--- src/rtl/disp_lap_mux.sv ---
// Display-source selector with a circular lap buffer for the stopwatch display path.
// Optional feature macro: LAP_OVERWRITE_EN (when defined, a capture into a full buffer replaces the oldest lap).
module disp_lap_mux #(
  parameter int SEG_W     = 7,
  parameter int NUM_DIG   = 6,
  parameter int LAP_DEPTH = 4
) (
  input  logic                               clk,
  input  logic                               rst,
  input  logic [NUM_DIG*SEG_W-1:0]           live_bus,
  input  logic                               lap_stb,
  input  logic                               view_sel,
  input  logic                               recall_nxt,
  input  logic                               clr,
  output logic [NUM_DIG*SEG_W-1:0]           disp_bus,
  output logic [$clog2(LAP_DEPTH+1)-1:0]     lap_cnt,
  output logic [$clog2(LAP_DEPTH)-1:0]       lap_idx,
  output logic                               lap_full,
  output logic                               lap_ovf
);

  localparam int FW = NUM_DIG * SEG_W;
  localparam int CW = $clog2(LAP_DEPTH + 1);
  localparam int IW = $clog2(LAP_DEPTH);
  localparam logic [IW:0]   DEPTH_S = (IW+1)'(LAP_DEPTH);
  localparam logic [CW-1:0] DEPTH_C = CW'(LAP_DEPTH);

  typedef enum logic {S_LIVE, S_RECALL} state_t;

  state_t          state, state_n;
  logic [FW-1:0]   mem [LAP_DEPTH];
  logic [IW-1:0]   wr_ptr, rd_base, wr_ptr_n, rd_base_n, idx_n, rd_slot;
  logic [CW-1:0]   cnt_n;
  logic            ovf_n, full_now, cap, wr_en;
  logic [FW-1:0]   disp_n;

  function automatic logic [IW-1:0] slot_add(input logic [IW-1:0] a, input logic [IW-1:0] b);
    logic [IW:0] s;
    s = {1'b0, a} + {1'b0, b};
    if (s >= DEPTH_S) s = s - DEPTH_S;
    return s[IW-1:0];
  endfunction

  always_comb begin
    full_now  = (lap_cnt == DEPTH_C);
    cap       = lap_stb & ~clr;
    wr_en     = 1'b0;
    wr_ptr_n  = wr_ptr;
    rd_base_n = rd_base;
    cnt_n     = lap_cnt;
    ovf_n     = lap_ovf;
    idx_n     = lap_idx;
    state_n   = state;
    if (clr) begin
      wr_ptr_n  = '0;
      rd_base_n = '0;
      cnt_n     = '0;
      ovf_n     = 1'b0;
      idx_n     = '0;
      state_n   = S_LIVE;
    end else begin
      if (cap) begin
        if (!full_now) begin
          wr_en    = 1'b1;
          wr_ptr_n = slot_add(wr_ptr, IW'(1));
          cnt_n    = lap_cnt + CW'(1);
        end else begin
`ifdef LAP_OVERWRITE_EN
          wr_en     = 1'b1;
          wr_ptr_n  = slot_add(wr_ptr, IW'(1));
          rd_base_n = slot_add(rd_base, IW'(1));
`else
          ovf_n = 1'b1;
`endif
        end
      end
      // Entry and wrap decisions use the lap count from before any same-cycle capture.
      case (state)
        S_LIVE: begin
          if (view_sel && lap_cnt != '0) begin
            state_n = S_RECALL;
            idx_n   = '0;
          end
        end
        S_RECALL: begin
          if (!view_sel) state_n = S_LIVE;
          else if (recall_nxt)
            idx_n = (CW'(lap_idx) == lap_cnt - CW'(1)) ? '0 : lap_idx + IW'(1);
        end
        default: state_n = S_LIVE;
      endcase
    end
    // A slot being written this edge is forwarded so the display never shows stale data.
    rd_slot = slot_add(rd_base_n, idx_n);
    if (state_n == S_LIVE)              disp_n = live_bus;
    else if (wr_en && rd_slot == wr_ptr) disp_n = live_bus;
    else                                disp_n = mem[rd_slot];
  end

  always_ff @(posedge clk) begin
    if (rst) begin
      state    <= S_LIVE;
      disp_bus <= '0;
      lap_cnt  <= '0;
      lap_idx  <= '0;
      wr_ptr   <= '0;
      rd_base  <= '0;
      lap_full <= 1'b0;
      lap_ovf  <= 1'b0;
    end else begin
      state    <= state_n;
      disp_bus <= disp_n;
      lap_cnt  <= cnt_n;
      lap_idx  <= idx_n;
      wr_ptr   <= wr_ptr_n;
      rd_base  <= rd_base_n;
      lap_full <= (cnt_n == DEPTH_C);
      lap_ovf  <= ovf_n;
    end
  end

  always_ff @(posedge clk) begin
    if (wr_en && !rst) mem[wr_ptr] <= live_bus;
  end

endmodule

--- config.mk ---
export PLATFORM = ihp-sg13g2
export DESIGN_NAME = disp_lap_mux
export DESIGN_NICKNAME = d
export VERILOG_FILES = /design/src/rtl/disp_lap_mux.sv
export SDC_FILE = /design/constraint.sdc
export NUM_CORES = 1
export LEC_CHECK = 0
export BUFFER_PORTS_ARGS = -buffer_cell sg13g2_buf_4
export CAP_MARGIN = 20
export CORE_UTILIZATION = 30
export DETAILED_ROUTE_END_ITERATION = 10
export PLACE_DENSITY = 0.49
export SETUP_SLACK_MARGIN = 0.05
export SYNTH_ARGS = -nofsm -noshare
export SYNTH_HDL_FRONTEND = slang
export SYNTH_SLANG_ARGS = --single-unit
--- constraint.sdc ---
create_clock -name clk -period 1.55 [get_ports clk]
set_input_delay 0.155 -clock clk [delete_from_list [all_inputs] [get_ports clk]]
set_output_delay 0.155 -clock clk [all_outputs]
set_load 0.01 [all_outputs]
# --- Word-level counts from Yosys, hierarchy flattened ---
# Memory sizes are Yosys's and may differ from the RTL's.
# Cells that the tools add are included.
classes:
  addsub: 7
  order_cmp: 2
  eq_ne: 4
  muxes: 23
  bitwise: 4
  reduce_logical: 8
ops:
  columns: ["cell", "count"]
  rows:
  - ["two-way mux 42 bit", 2]
  - ["two-way mux 2 bit", 8]
  - ["two-way mux 3 bit", 3]
  - ["two-way mux 1 bit", 8]
  - ["equality test 3 bit, second input constant", 2]
  - ["greater-or-equal comparator 3 bit, second input constant", 2]
  - ["one-hot mux 2 bit (2 select lines)", 1]
  - ["AND reduction 2 bit", 2]
  - ["subtractor 2 x 1 -> 2 bit, second input constant", 2]
  - ["adder 2 x 1 -> 3 bit, second input constant", 1]
  - ["adder 2 x 2 -> 3 bit", 1]
  - ["adder 3 x 1 -> 3 bit, second input constant", 1]
  - ["equality test 2 x 3 -> 1 bit", 1]
  - ["logical AND 1 bit", 3]
  - ["inverter 1 bit", 3]
  - ["nonzero test 3 bit", 1]
  - ["subtractor 3 x 1 -> 3 bit, second input constant", 1]
  - ["adder 2 x 1 -> 2 bit, second input constant", 1]
  - ["equality test 2 bit", 1]
  - ["one-hot mux 1 bit (2 select lines)", 1]
  - ["OR reduction 2 bit", 1]
  - ["AND 1 bit", 1]
  - ["logical NOT 1 bit", 1]
totals:
  reg_bits: 54
  ramBits: 168
  inputBits: 48
  out_inout_bits: 49
  mem_count: 1
mem_list:
  columns: ["memory", "words", "word_bits", "rd", "rd_clocked_by_memory_dff", "write_ports", "line_no", "text"]
  rows:
  - ["mem", 4, 42, 1, 0, 1, "31", "logic [FW-1:0] mem [LAP_DEPTH];"]

# --- Logic depth before layout (Yosys ltp) ---
# Gate-level depths: netlist of the first run.
depth:
  depth_word: 14
  depth_mapped: 13

# --- Worst setup path after synthesis of the first run ---
# OpenSTA, ideal clock, no wires.
synth_timing:
  path_kind: "reg2reg"
  from: "register lap_cnt[1]"
  to: "register disp_bus[1]"
  setup_ns: 0.121
  t_arrival_ns: 1.549
  required_ns: 1.429
  path_slack_ns: -0.120
  path_stages_with_launch: 14
  n_path_buf: 5
  cell_sequence: "dfrbpq_1 -> buf_8 -> xnor2_1 -> a21o_1 -> a221oi_1 -> buf_4 -> nor2b_2 -> mux2_1 -> nor4_2 -> buf_8 -> nand2b_2 -> buf_16 -> buf_16 -> o21ai_1"
synth_via:
  elab_chain_len: 14
  elab_cells_between_ends: 26
  classes_between: "3 x add/sub; 1 x order compare; 3 x eq/ne; 15 x mux; 3 x reduce/logical; 1 x memory"
synth_rtl:
  columns: ["item", "line_no", "text"]
  rows:
  - ["start: declaration", "16", "output logic [$clog2(LAP_DEPTH+1)-1:0] lap_cnt,"]
  - ["start signal: assignment", "113", "lap_cnt <= cnt_n;"]
  - ["branches (longest 13 deep; another with memory read (4 x 42 bit))", null, null]
  - ["two-way mux 42 bit *", "95", "if (state_n == S_LIVE) disp_n = live_bus;"]
  - ["end signal: assignment", "112", "disp_bus <= disp_n;"]
  - ["end: declaration", "15", "output logic [NUM_DIG*SEG_W-1:0] disp_bus,"]
# Every way passes the cells marked *.
# A chain may end at the register's enable or synchronous reset.

# --- Worst setup path after layout of the first run ---
layout_timing:
  from: "register state"
  to: "register disp_bus[28]"
layout_via:
  elab_chain_len: 10
  elab_cells_between_ends: 14
  classes_between: "2 x add/sub; 1 x order compare; 1 x eq/ne; 7 x mux; 1 x bitwise; 1 x reduce/logical; 1 x memory"
layout_rtl:
  columns: ["item", "line_no", "text"]
  rows:
  - ["start: declaration", "30", "state_t state, state_n;"]
  - ["start signal: assignment", "111", "state <= state_n;"]
  - ["branches (longest 9 deep; another with memory read (4 x 42 bit))", null, null]
  - ["two-way mux 42 bit *", "95", null]
# Marked as above.

==> qor.csv, run 1 <==
stage,metric,value,unit
detailed_routing,avgRoutedWirePerCell,29.1,µm
cts,cts_tree,built,
worst_setup_path,critPathCaptureType,flop,
worst_hold_path,min_from,live_bus[9],
cts,cts_root_buffer,buf_8,
floorplan,taps,0,
detailed_routing,ant_nets,0,
cts,cts_buffer_depth,3,
worst_setup_path,cp-start-kind,flop,
worst_setup_path,worst-path-max-fanout,8,
logic_synthesis,synth.avg_cell_area,21.9,µm²
global_routing,grtUsageTotal,0.0625,
worst_setup_path,cp.required,1.73,ns
floorplan,core_area,61400,µm²
worst_setup_path,crit_start,state$_SDFF_PP0_,
placed_design,dp_hpwl,28.2,mm
timing,finalCriticalPeriod,1.85,ns
placed_design,port-buffer-count,96,
power_and_ir_drop,total_power,13.9,mW
timing,grt_setup_unrepaired,yes,
global_routing,gr-total-overflow,0,
timing,setup_viol,42,
floorplan,initial_utilization,0.307,
power_and_ir_drop,powerDensity,533,nW/µm²
timing,drv_slew,0,
power_and_ir_drop,ir_drop,5.90,mV
worst_setup_path,reg2reg_from,state$_SDFF_PP0_,
logic_synthesis,synth_cell_types,35,
cts,cts_max_level,2,
timing,tightestPinTransition,0.221,ns
status,failed_checks,negative setup slack,
cts,clock-sinks,222,
finish,area_delta_synth_final,38.5,%
detailed_routing,wirelength,38.9,mm
timing,max_freq,541,MHz
global_routing,grt_pass1_wl,59.0,mm
detailed_routing,dr.pass1.iters,4,
worst_setup_path,criticalPathCategory,reg2reg,
detailed_routing,drc,0,
job,cap_viol_max_count,0,
timing,fin_tns_setup,-10.84,ns
detailed_routing,initialDrtViolationCount,300,
power_and_ir_drop,power_leakage,2420,nW
timing,setup_ws,-0.299,ns
logic_synthesis,synth_area,18900,µm²
finish,drive_above_1_share,0.234,
logic_synthesis,ys_ff_latch,222,
floorplan,io_pins,97,
finish,n_antenna_cell,0,
floorplan,num_rows,65,
global_routing,grt_start_max_net_pins,9,
detailed_routing,dr_total_vias,7595,
cts,clk_latency,0.30,ns
global_routing,first_global_vias,8221,
floorplan,die_y,286,µm
timing,slew_headroom,0.912,
cts,cts.clk_slew.worst_paths,0.03,ns
detailed_routing,avgViaCountPerCell,5.67,
timing,drv_fanout,0,
status,status,finished with violations,
logic_synthesis,ys_warn_count,1,
cts,numCtsBuffers,33,
timing,hold_viol_final,0,
logic_synthesis,synthCells,863,
finish,final_nets,1388,
logic_synthesis,yosysSeqAreaShare,0.577,
floorplan,die_w,286,µm
global_routing,antenna_found_initial,0,
placed_design,gp_congestion,0.470,
worst_setup_path,critPathArrivalTime,2.03,ns
timing,finClkSkew,0.00507,ns
timing,fin_crit_sh,1.19,
floorplan,die_area,81700,µm²
worst_hold_path,holdCritPathClass,in2reg,
==> worst paths after layout <==
kind	slack (ns)	cells after the start	to
max	-0.30	13	disp_bus[28]$_SDFF_PP0_
min reg2reg	0.29	1	rd_base[1]$_SDFF_PP0_
max reg2reg	-0.30	13	disp_bus[28]$_SDFF_PP0_
min	0.04	3	disp_bus[9]$_SDFF_PP0_
==> power by group <==
part           internal, mW  switching (mW)  total (mW)
Sequential             8.37           0.166        8.53
Clock                  2.85            1.63        4.49
Combinational         0.553           0.345       0.899
==> flip-flops by register name (all words and copies together), names as in the netlist <==
signal,cells
mem,168
disp_bus,42
lap_idx,2
lap_ovf,1
rd_base,2
lap_full,1
lap_cnt,3
wr_ptr,2
state,1
==> cells in the mapped netlist <==
| master | instances | share of area |
|---|---|---|
| nor2_1 | 14 | 0.0054 |
| dfrbpq_1 | 222 | 0.58 |
| inv_1 | 5 | 0.0014 |
| or4_1 | 42 | 0.032 |
| nor2b_2 | 1 | 0.00067 |
| a21oi_1 | 7 | 0.0034 |
| buf_8 | 10 | 0.013 |
| and4_1 | 1 | 0.00077 |
| xor2_1 | 3 | 0.0023 |
| nand2b_1 | 7 | 0.0034 |
| nand3b_1 | 1 | 0.00067 |
| nor2b_1 | 5 | 0.0024 |
| buf_16 | 5 | 0.012 |
| nor4_2 | 1 | 0.0012 |
| nor3_1 | 171 | 0.082 |
| or3_1 | 2 | 0.0013 |
| buf_2 | 27 | 0.013 |
| tiehi | 1 | 0.00038 |
| xnor2_1 | 4 | 0.0031 |
| a221oi_1 | 1 | 0.00077 |
| buf_4 | 13 | 0.010 |
| inv_2 | 1 | 0.00038 |
| o21ai_1 | 42 | 0.020 |
| nand2b_2 | 1 | 0.00077 |
| a21o_1 | 2 | 0.0013 |
| buf_1 | 32 | 0.012 |
| and3_1 | 3 | 0.0020 |
| nor4_1 | 3 | 0.0017 |
| a22oi_1 | 2 | 0.0012 |
| or2_1 | 3 | 0.0014 |
| mux2_1 | 171 | 0.16 |
| and2_1 | 4 | 0.0019 |
| nand4_1 | 3 | 0.0017 |
| nand3_1 | 46 | 0.022 |
| nand2_1 | 7 | 0.0027 |
==> routing by layer <==
metal   vias up  routed length (µm)  track usage
Metal4        5                 447            0
Metal1     4039                   -            -
Metal5        -                  21            0
Metal2     3471               20800        0.148
Metal3       80               17700        0.106
==> logic make-up after synthesis <==
logic type      synth area share
compound gates            0.0268
mux                        0.164
flops                      0.577
xor+xnor                 0.00539
simple gates               0.165
buf+inv                   0.0617
other cells             0.000385
==> metrics by stage <==
step / hold WS (ns) / setup WS, ns / instances / area, µm² / utilization
global placement: 0.284 / -0.481 / 1248 / 23000 / 0.374
CTS: 0.00249 / -0.256 / 1319 / 25400 / 0.413
global route: 0.00193 / -0.433 / 1339 / 26100 / 0.425
finish: 0.0393 / -0.299 / 1339 / 26100 / 0.425
floorplan: 0.254 / -0.0377 / 1084 / 20500 / -
detailed placement: 0.280 / -0.463 / 1248 / 23000 / 0.374
==> worst max-delay path, stage by stage, from the launching register on <==
cell      delay [ns]
dfrbpq_2        0.19
nand3_1         0.13
and3_1          0.13
a22oi_1         0.12
xor2_1          0.17
buf_2           0.11
mux2_1          0.16
nor4_2          0.13
buf_2           0.14
nand2b_2        0.13
buf_2           0.10
buf_8           0.09
buf_16          0.08
o21ai_1         0.06
==> timing repair <==
action                                  CTS  global route
endpoints found under the setup margin  166           121
resized for setup                        79            59
hold endpoints to repair                  2             6
hold buffers                              2             6
pin swaps                                71            44
setup buffers                            38            18
==> area by class of cell <==
cell class                      instances  area, µm²
Fill cell                            3610      35300
Sequential cell                       222      10900
Multi-Input combinational cell        547       7080
Timing Repair Buffer                  308       5110
Tie cell                              222       1610
Clock buffer                           33       1390
Inverter                                6       34.5
Clock inverter                          1       7.26
==> cell usage in the layout (no fill, tap or decap), types with 32 or more instances in the layout <==
cell type,count
buf_2,32
buf_1,70
o21ai_1,42
buf_8,68
mux2_1,169
nand3_1,46
buf_4,111
or4_1,42
dfrbpq_1,217
nor3_1,145
buf_16,52
tiehi,222
Note: power is estimated with default switching activity, not from simulation.
==> inputs of run 2 (changes only) <==
--- a/config.mk
+++ b/config.mk
@@ -8,6 +8,7 @@
 export BUFFER_PORTS_ARGS = -buffer_cell sg13g2_buf_4
 export CAP_MARGIN = 20
 export CORE_UTILIZATION = 30
+export CTS_CLUSTER_SIZE = 8
 export DETAILED_ROUTE_END_ITERATION = 10
 export PLACE_DENSITY = 0.49
 export SETUP_SLACK_MARGIN = 0.05
==> constraint.sdc (replaced) <==
create_clock -name clk -period 1.7 [get_ports clk]
set_input_delay 0.17 -clock clk [delete_from_list [all_inputs] [get_ports clk]]
set_output_delay 0.17 -clock clk [all_outputs]
set_load 0.01 [all_outputs]
==> run 2 against run 1 <==
The flow still finishes with violations (negative setup slack); fmax about the same; count of clock-buffer cells in the layout unchanged; cell area down 1.8%; critical path depth down 1; non-clock buffer count down 14; first-iteration DRC count down 22%; combinational power down 13%; flip-flop and latch count unchanged; hold slack about the same; power down 9.0%; sequential power down 8.7%; highest routed layer is now Metal4.
==> qor.csv, run 2 (synthesis gave the netlist of run 1 again) <==
stage,metric,value,unit
cts,cts_max_level,2,
placed_design,port-buffer-count,96,
worst_setup_path,worst-path-max-fanout,8,
finish,fin_util,0.418,
worst_setup_path,critPathCaptureType,flop,
worst_setup_path,criticalPathCategory,reg2reg,
detailed_routing,drc,0,
worst_hold_path,holdCritPathClass,in2reg,
timing,max_freq,540,MHz
worst_setup_path,path_buf_inv,4,
cts,postCtsHoldBufs,0,
detailed_routing,routedLengthmetal2,19.6,mm
timing,setup_viol,42,
finish,largest_reg_flops,168,
floorplan,die_area,81700,µm²
cts,clock-sinks,222,
finish,n_antenna_cell,0,
finish,stdcell_count,1325,
detailed_routing,avgViaCountPerCell,5.55,
placed_design,dp.cells,1244,
cts,cts.clk_slew.worst_paths,0.03,ns
detailed_routing,wl_metal4,182,µm
worst_setup_path,cp.required,1.86,ns
timing,fin_tns_setup,-4.12,ns
timing,finalCriticalPeriod,1.85,ns
worst_setup_path,cp_slowest_cell,xor2_1,
floorplan,taps,0,
detailed_routing,wl_metal3,18.1,mm
worst_setup_path,crit_top_cell,buf_8,
floorplan,die_y,286,µm
floorplan,num_rows,65,
finish,fin_area,25700,µm²
cts,numCtsBuffers,33,
timing,fin_crit_sh,1.09,
detailed_routing,dr.pass1.iters,4,
timing,setup_ws,-0.151,ns
floorplan,die_w,286,µm
finish,fill_cells,3667,
placed_design,gp_congestion,0.479,
timing,hold_viol_final,0,
timing,slew_headroom,0.888,
job,cap_viol_max_count,0,
floorplan,core_area,61400,µm²
worst_setup_path,slowest_delay,0.23,ns
timing,grt_setup_unrepaired,yes,
worst_setup_path,cp-start-kind,flop,
global_routing,grtUsageTotal,0.0602,
worst_setup_path,critPathArrivalTime,2.01,ns
finish,top_register,mem,
status,failed_checks,negative setup slack,
worst_setup_path,cp_cell_sequence,nand3_1 -> and3_1 -> a22oi_1 -> xor2_1 -> buf_8 -> buf_1 -> mux2_2 -> buf_8 -> buf_8 -> nor3_2 -> or4_1 -> o21ai_1,
detailed_routing,avgRoutedWirePerCell,28.6,µm
cts,clk_latency,0.30,ns
finish,final_nets,1374,
power_and_ir_drop,power_leakage,2430,nW
timing,drv_fanout,0,
finish,largest_registers,"mem x168, disp_bus x42, lap_cnt x3",
cts,cts_buffer_depth,3,
finish,area_delta_synth_final,36.0,%
placed_design,dp_hpwl,28.0,mm
global_routing,gr-total-overflow,0,
detailed_routing,initialDrtViolationCount,235,
detailed_routing,wirelength,37.9,mm
floorplan,initial_utilization,0.307,
finish,final_cell_mix,"222 x dfrbpq_1, 222 x tiehi, 169 x mux2_1",
power_and_ir_drop,powerDensity,494,nW/µm²
floorplan,io_pins,97,
power_and_ir_drop,ir_drop,4.52,mV
timing,drv_slew,0,
global_routing,grt_start_max_net_pins,9,
timing,tightestPinTransition,0.280,ns
placed_design,placed_area,22800,µm²
timing,finClkSkew,0.00407,ns
worst_setup_path,crit_family,simple AND/OR/NAND/NOR gates,
global_routing,antenna_found_initial,0,
global_routing,grt_pass1_wl,57.4,mm
status,status,finished with violations,
cts,cts_tree,built,
finish,drive_above_1_share,0.229,
cts,cts_root_buffer,buf_8,
global_routing,first_global_vias,8043,
detailed_routing,ant_nets,0,
detailed_routing,dr_total_vias,7359,
## run 2: final timing paths
kind	startpoint	end	slack, ns	depth (start not counted)
setup / recovery	state$_SDFF_PP0_	disp_bus[5]$_SDFF_PP0_	-0.15	12
hold / removal	rst	state$_SDFF_PP0_	0.04	2
setup reg to reg	state$_SDFF_PP0_	disp_bus[5]$_SDFF_PP0_	-0.15	12
hold reg to reg	rd_base[1]$_SDFF_PP0_	rd_base[1]$_SDFF_PP0_	0.29	1
## run 2: cell type report
class	count	area, µm²	area share
Multi-Input combinational cell	547	7100	0.277
Sequential cell	222	10900	0.424
Timing Repair Buffer	294	4640	0.181
Clock inverter	1	7.26	0.000283
Inverter	6	34.5	0.00134
Tie cell	222	1610	0.0628
Clock buffer	33	1390	0.0541
## run 2: through the flow
step	total power [mW]	hold WS (ns)	worst slack, ns
final	12.7	0.0392	-0.151
after global routing	13.1	0.0139	-0.288
after CTS	12.7	0.0183	-0.162
after detailed placement	8.61	0.291	-0.296
after global placement	8.61	0.288	-0.275
after floorplan	8.29	0.265	0.0811
## run 2: power breakdown
group          total (mW)  switching (mW)  internal, mW
Sequential           7.79           0.158          7.63
Combinational       0.783           0.309         0.474
Clock                4.10            1.50          2.60
Total                12.7            1.97          10.7
## run 2: timing repair
item                       4_1_cts  5_1_grt
pin swaps                       23       54
setup endpoints to repair       80      171
setup buffers                   28       19
gates resized for setup         55       72
## run 2: worst register-to-register path, stage by stage (launching register included)
cell,delay (ns)
dfrbpq_1,0.18
nand3_1,0.17
and3_1,0.12
a22oi_1,0.09
xor2_1,0.23
buf_8,0.14
buf_1,0.07
mux2_2,0.15
buf_8,0.11
buf_8,0.09
nor3_2,0.04
or4_1,0.20
o21ai_1,0.11
## run 2: routing by layer
metal / track usage / up-vias / part of all wire
Metal5: 0 / - / 0
Metal3: 0.107 / 43 / 0.48
Metal4: 0.0000525 / 0 / 0.0048
Metal1: - / 4003 / -
Metal2: 0.136 / 3313 / 0.52
==> inputs of run 3 (changes only) <==
--- a/config.mk
+++ b/config.mk
@@ -5,6 +5,7 @@
 export SDC_FILE = /design/constraint.sdc
 export NUM_CORES = 1
 export LEC_CHECK = 0
+export ABC_AREA = 1
 export BUFFER_PORTS_ARGS = -buffer_cell sg13g2_buf_4
 export CAP_MARGIN = 20
 export CORE_UTILIZATION = 30
@@ -12,6 +13,7 @@
 export DETAILED_ROUTE_END_ITERATION = 10
 export PLACE_DENSITY = 0.49
 export SETUP_SLACK_MARGIN = 0.05
+export SKIP_CTS_REPAIR_TIMING = 1
 export SYNTH_ARGS = -nofsm -noshare
 export SYNTH_HDL_FRONTEND = slang
 export SYNTH_SLANG_ARGS = --single-unit
==> run 3 against run 2 <==
The run still ends with negative setup slack unresolved; utilization shrank 2.0 points; non-clock buffer count grew 10; cell count grew 40%; first-iteration DRC count grew 32%; critical endpoint is now disp_bus[31]$_SDFF_PP0_; largest cell class unchanged; largest power group unchanged; highest routed layer is now Metal5.
==> qor.csv, run 3 <==
stage,metric,value,unit
placed_design,place_ws,-0.215,ns
worst_setup_path,cp-start-kind,flop,
finish,final_nets,1901,
global_routing,grtUsageTotal,0.0621,
timing,setup_viol,39,
logic_synthesis,yosys.area.top_type_share,0.533,
placed_design,gp_congestion,0.486,
timing,max_freq,571,MHz
cts,cts_buffer_depth,3,
detailed_routing,wl_metal4,303,µm
detailed_routing,avgRoutedWirePerCell,22.6,µm
placed_design,port-buffer-count,96,
worst_setup_path,r2r_end,disp_bus[31]$_SDFF_PP0_,
finish,final_cell_mix,"518 x nand2_1, 222 x tiehi, 220 x dfrbpq_1",
finish,largest_reg_flops,168,
timing,hold_slack,0.0623,ns
logic_synthesis,synth_commonest_cells,"535 x nand2_1, 222 x dfrbpq_1, 168 x o21ai_1",
detailed_routing,initialDrtViolationCount,311,
cts,numCtsBuffers,33,
finish,n_antenna_cell,0,
logic_synthesis,synthCells,1394,
timing,setup_ws,-0.0506,ns
logic_synthesis,ys_warn_count,1,
timing,drv_slew,0,
cts,clk_latency,0.31,ns
timing,drv_fanout,0,
global_routing,grt_start_max_net_pins,9,
logic_synthesis,synth.avg_cell_area,14.6,µm²
worst_setup_path,cp.required,1.89,ns
power_and_ir_drop,ir_drop,16.6,mV
finish,fin_area,26600,µm²
logic_synthesis,synth_area,20400,µm²
timing,finClkSkew,0.00941,ns
detailed_routing,dr.pass1.iters,4,
cts,cts_max_level,2,
detailed_routing,drc,0,
power_and_ir_drop,total_power,12.8,mW
detailed_routing,dr_total_vias,9436,
finish,drive_above_1_share,0.179,
global_routing,gr-total-overflow,0,
finish,top_register,mem,
floorplan,die_y,296,µm
logic_synthesis,yosysSeqAreaShare,0.533,
logic_synthesis,synth_cell_types,23,
detailed_routing,avgViaCountPerCell,5.10,
cts,cts_root_buffer,buf_8,
worst_setup_path,regToRegSetupSlack,-0.05,ns
worst_hold_path,min_to,lap_ovf$_SDFFE_PP0P_,
worst_hold_path,min_from,lap_stb,
floorplan,die_w,296,µm
worst_setup_path,criticalPathCategory,reg2reg,
timing,tightestPinTransition,0.187,ns
floorplan,initial_utilization,0.305,
global_routing,grt_pass1_wl,65.3,mm
power_and_ir_drop,powerDensity,482,nW/µm²
power_and_ir_drop,p_clk_frac,0.322,
logic_synthesis,ys_ff_latch,222,
worst_setup_path,reg2reg_depth,17,
finish,area_delta_synth_final,30.3,%
power_and_ir_drop,intPower,10.6,mW
status,status,finished with violations,
worst_setup_path,reg2reg_from,lap_cnt[0]$_SDFF_PP0_,
worst_setup_path,worst-path-max-fanout,8,
worst_setup_path,critPathArrivalTime,1.94,ns
global_routing,antenna_found_initial,0,
timing,grt_setup_unrepaired,yes,
detailed_routing,wl_metal3,20.0,mm
floorplan,taps,0,
power_and_ir_drop,p_sw_frac,0.169,
power_and_ir_drop,power_leakage,2660,nW
power_and_ir_drop,power_frac_comb,0.072,
cts,cts_tree,built,
detailed_routing,wirelength,41.8,mm
worst_setup_path,critPathCaptureType,flop,
logic_synthesis,yosys.area.top_type,dfrbpq_1,
logic_synthesis,dominantRegCellSynth,dfrbpq_1,
floorplan,die_area,87500,µm²
placed_design,dp_hpwl,32.0,mm
timing,hold_viol_final,0,
placed_design,placed_area,24500,µm²
worst_setup_path,crit_start,lap_cnt[0]$_SDFF_PP0_,
timing,fin_tns_setup,-1.25,ns
timing,slew_headroom,0.925,
power_and_ir_drop,p_switching,2.16,mW
logic_synthesis,synthTopCellsByArea,"dfrbpq_1 53%, nand2_1 19%, o21ai_1 7.5%",
logic_synthesis,synth.most_common_cell,nand2_1,
floorplan,core_area,66900,µm²
job,cap_viol_max_count,0,
timing,finalCriticalPeriod,1.75,ns
power_and_ir_drop,p_seq_frac,0.606,
worst_hold_path,hold_path_depth,3,
timing,fin_crit_sh,1.03,
cts,cts.clk_slew.worst_paths,0.03,ns
cts,clock-sinks,222,
finish,final_common_cell,nand2_1,
floorplan,num_rows,68,
global_routing,first_global_vias,9928,
finish,largest_registers,"mem x168, disp_bus x42, lap_cnt x3",
floorplan,io_pins,97,
detailed_routing,ant_nets,0,
detailed_routing,routedLengthmetal2,21.4,mm
worst_hold_path,holdCritPathClass,in2reg,
status,failed_checks,negative setup slack,
-- run 3: worst max-delay path by stage --
stage | end | slack [ns] | cells past startpoint
6_report | disp_bus[31]$_SDFF_PP0_ | -0.05 | 17
5_1_grt | disp_bus[36]$_SDFF_PP0_ | -0.20 | 17
4_1_cts | disp_bus[10]$_SDFF_PP0_ | -0.24 | 20
3_5_place_dp | disp_bus[4]$_SDFF_PP0_ | -0.22 | 20
3_3_place_gp | disp_bus[16]$_SDFF_PP0_ | -0.08 | 19
2_1_floorplan | disp_bus[2]$_SDFF_PP0_ | 0.11 | 19
-- run 3: through the flow --
stage / instances / utilization
2_1_floorplan: 1615 / -
3_3_place_gp: 1795 / 0.366
3_5_place_dp: 1798 / 0.366
4_1_cts: 1832 / 0.387
5_1_grt: 1852 / 0.397
6_report: 1852 / 0.397
-- run 3: per-layer routing --
metal / track usage / vias to the layer above / share of wire
Metal1: - / 5258 / -
Metal2: 0.139 / 4115 / 0.51
Metal3: 0.111 / 61 / 0.48
Metal4: 0 / 2 / 0.0073
Metal5: 0 / - / 0.000096
-- run 3: logic make-up (layout without fill, tap and decap cells) --
family,count (synthesis),in the layout,share of synthesized area
buf+inv,204,441,0.0786
flops,222,222,0.533
other cells,1,222,0.000356
xor+xnor,4,4,0.00285
compound gates,174,174,0.0774
simple gates,789,789,0.308
-- run 3: power by group through the flow --
stage	Combinational, mW	Sequential [mW]	Clock [mW]
after floorplan	0.588	7.79	0
after global placement	0.882	7.82	0
after detailed placement	0.890	7.82	0
after CTS	0.895	7.77	4.21
after global routing	1.06	7.79	4.41
final	0.919	7.76	4.13
-- run 3: layout make-up --
class | count | area (µm²)
Tie cell | 222 | 1610
Clock inverter | 1 | 7.26
Sequential cell | 222 | 10900
Fill cell | 4274 | 40300
Timing Repair Buffer | 304 | 4070
Clock buffer | 33 | 1390
Inverter | 103 | 566
Multi-Input combinational cell | 967 | 8050
-- run 3: worst max-delay path, cell delays in order, from the launching register on --
cell	delay, ns
dfrbpq_2	0.21
nor2_2	0.08
xnor2_1	0.11
nor2_2	0.07
nand3_1	0.06
buf_1	0.09
nand2_2	0.06
nand2_1	0.04
nand3_1	0.14
nand2_2	0.07
nand3_1	0.09
nand3_1	0.06
buf_4	0.10
buf_4	0.15
buf_8	0.11
nand3_1	0.06
nand2_1	0.07
nor2b_2	0.04
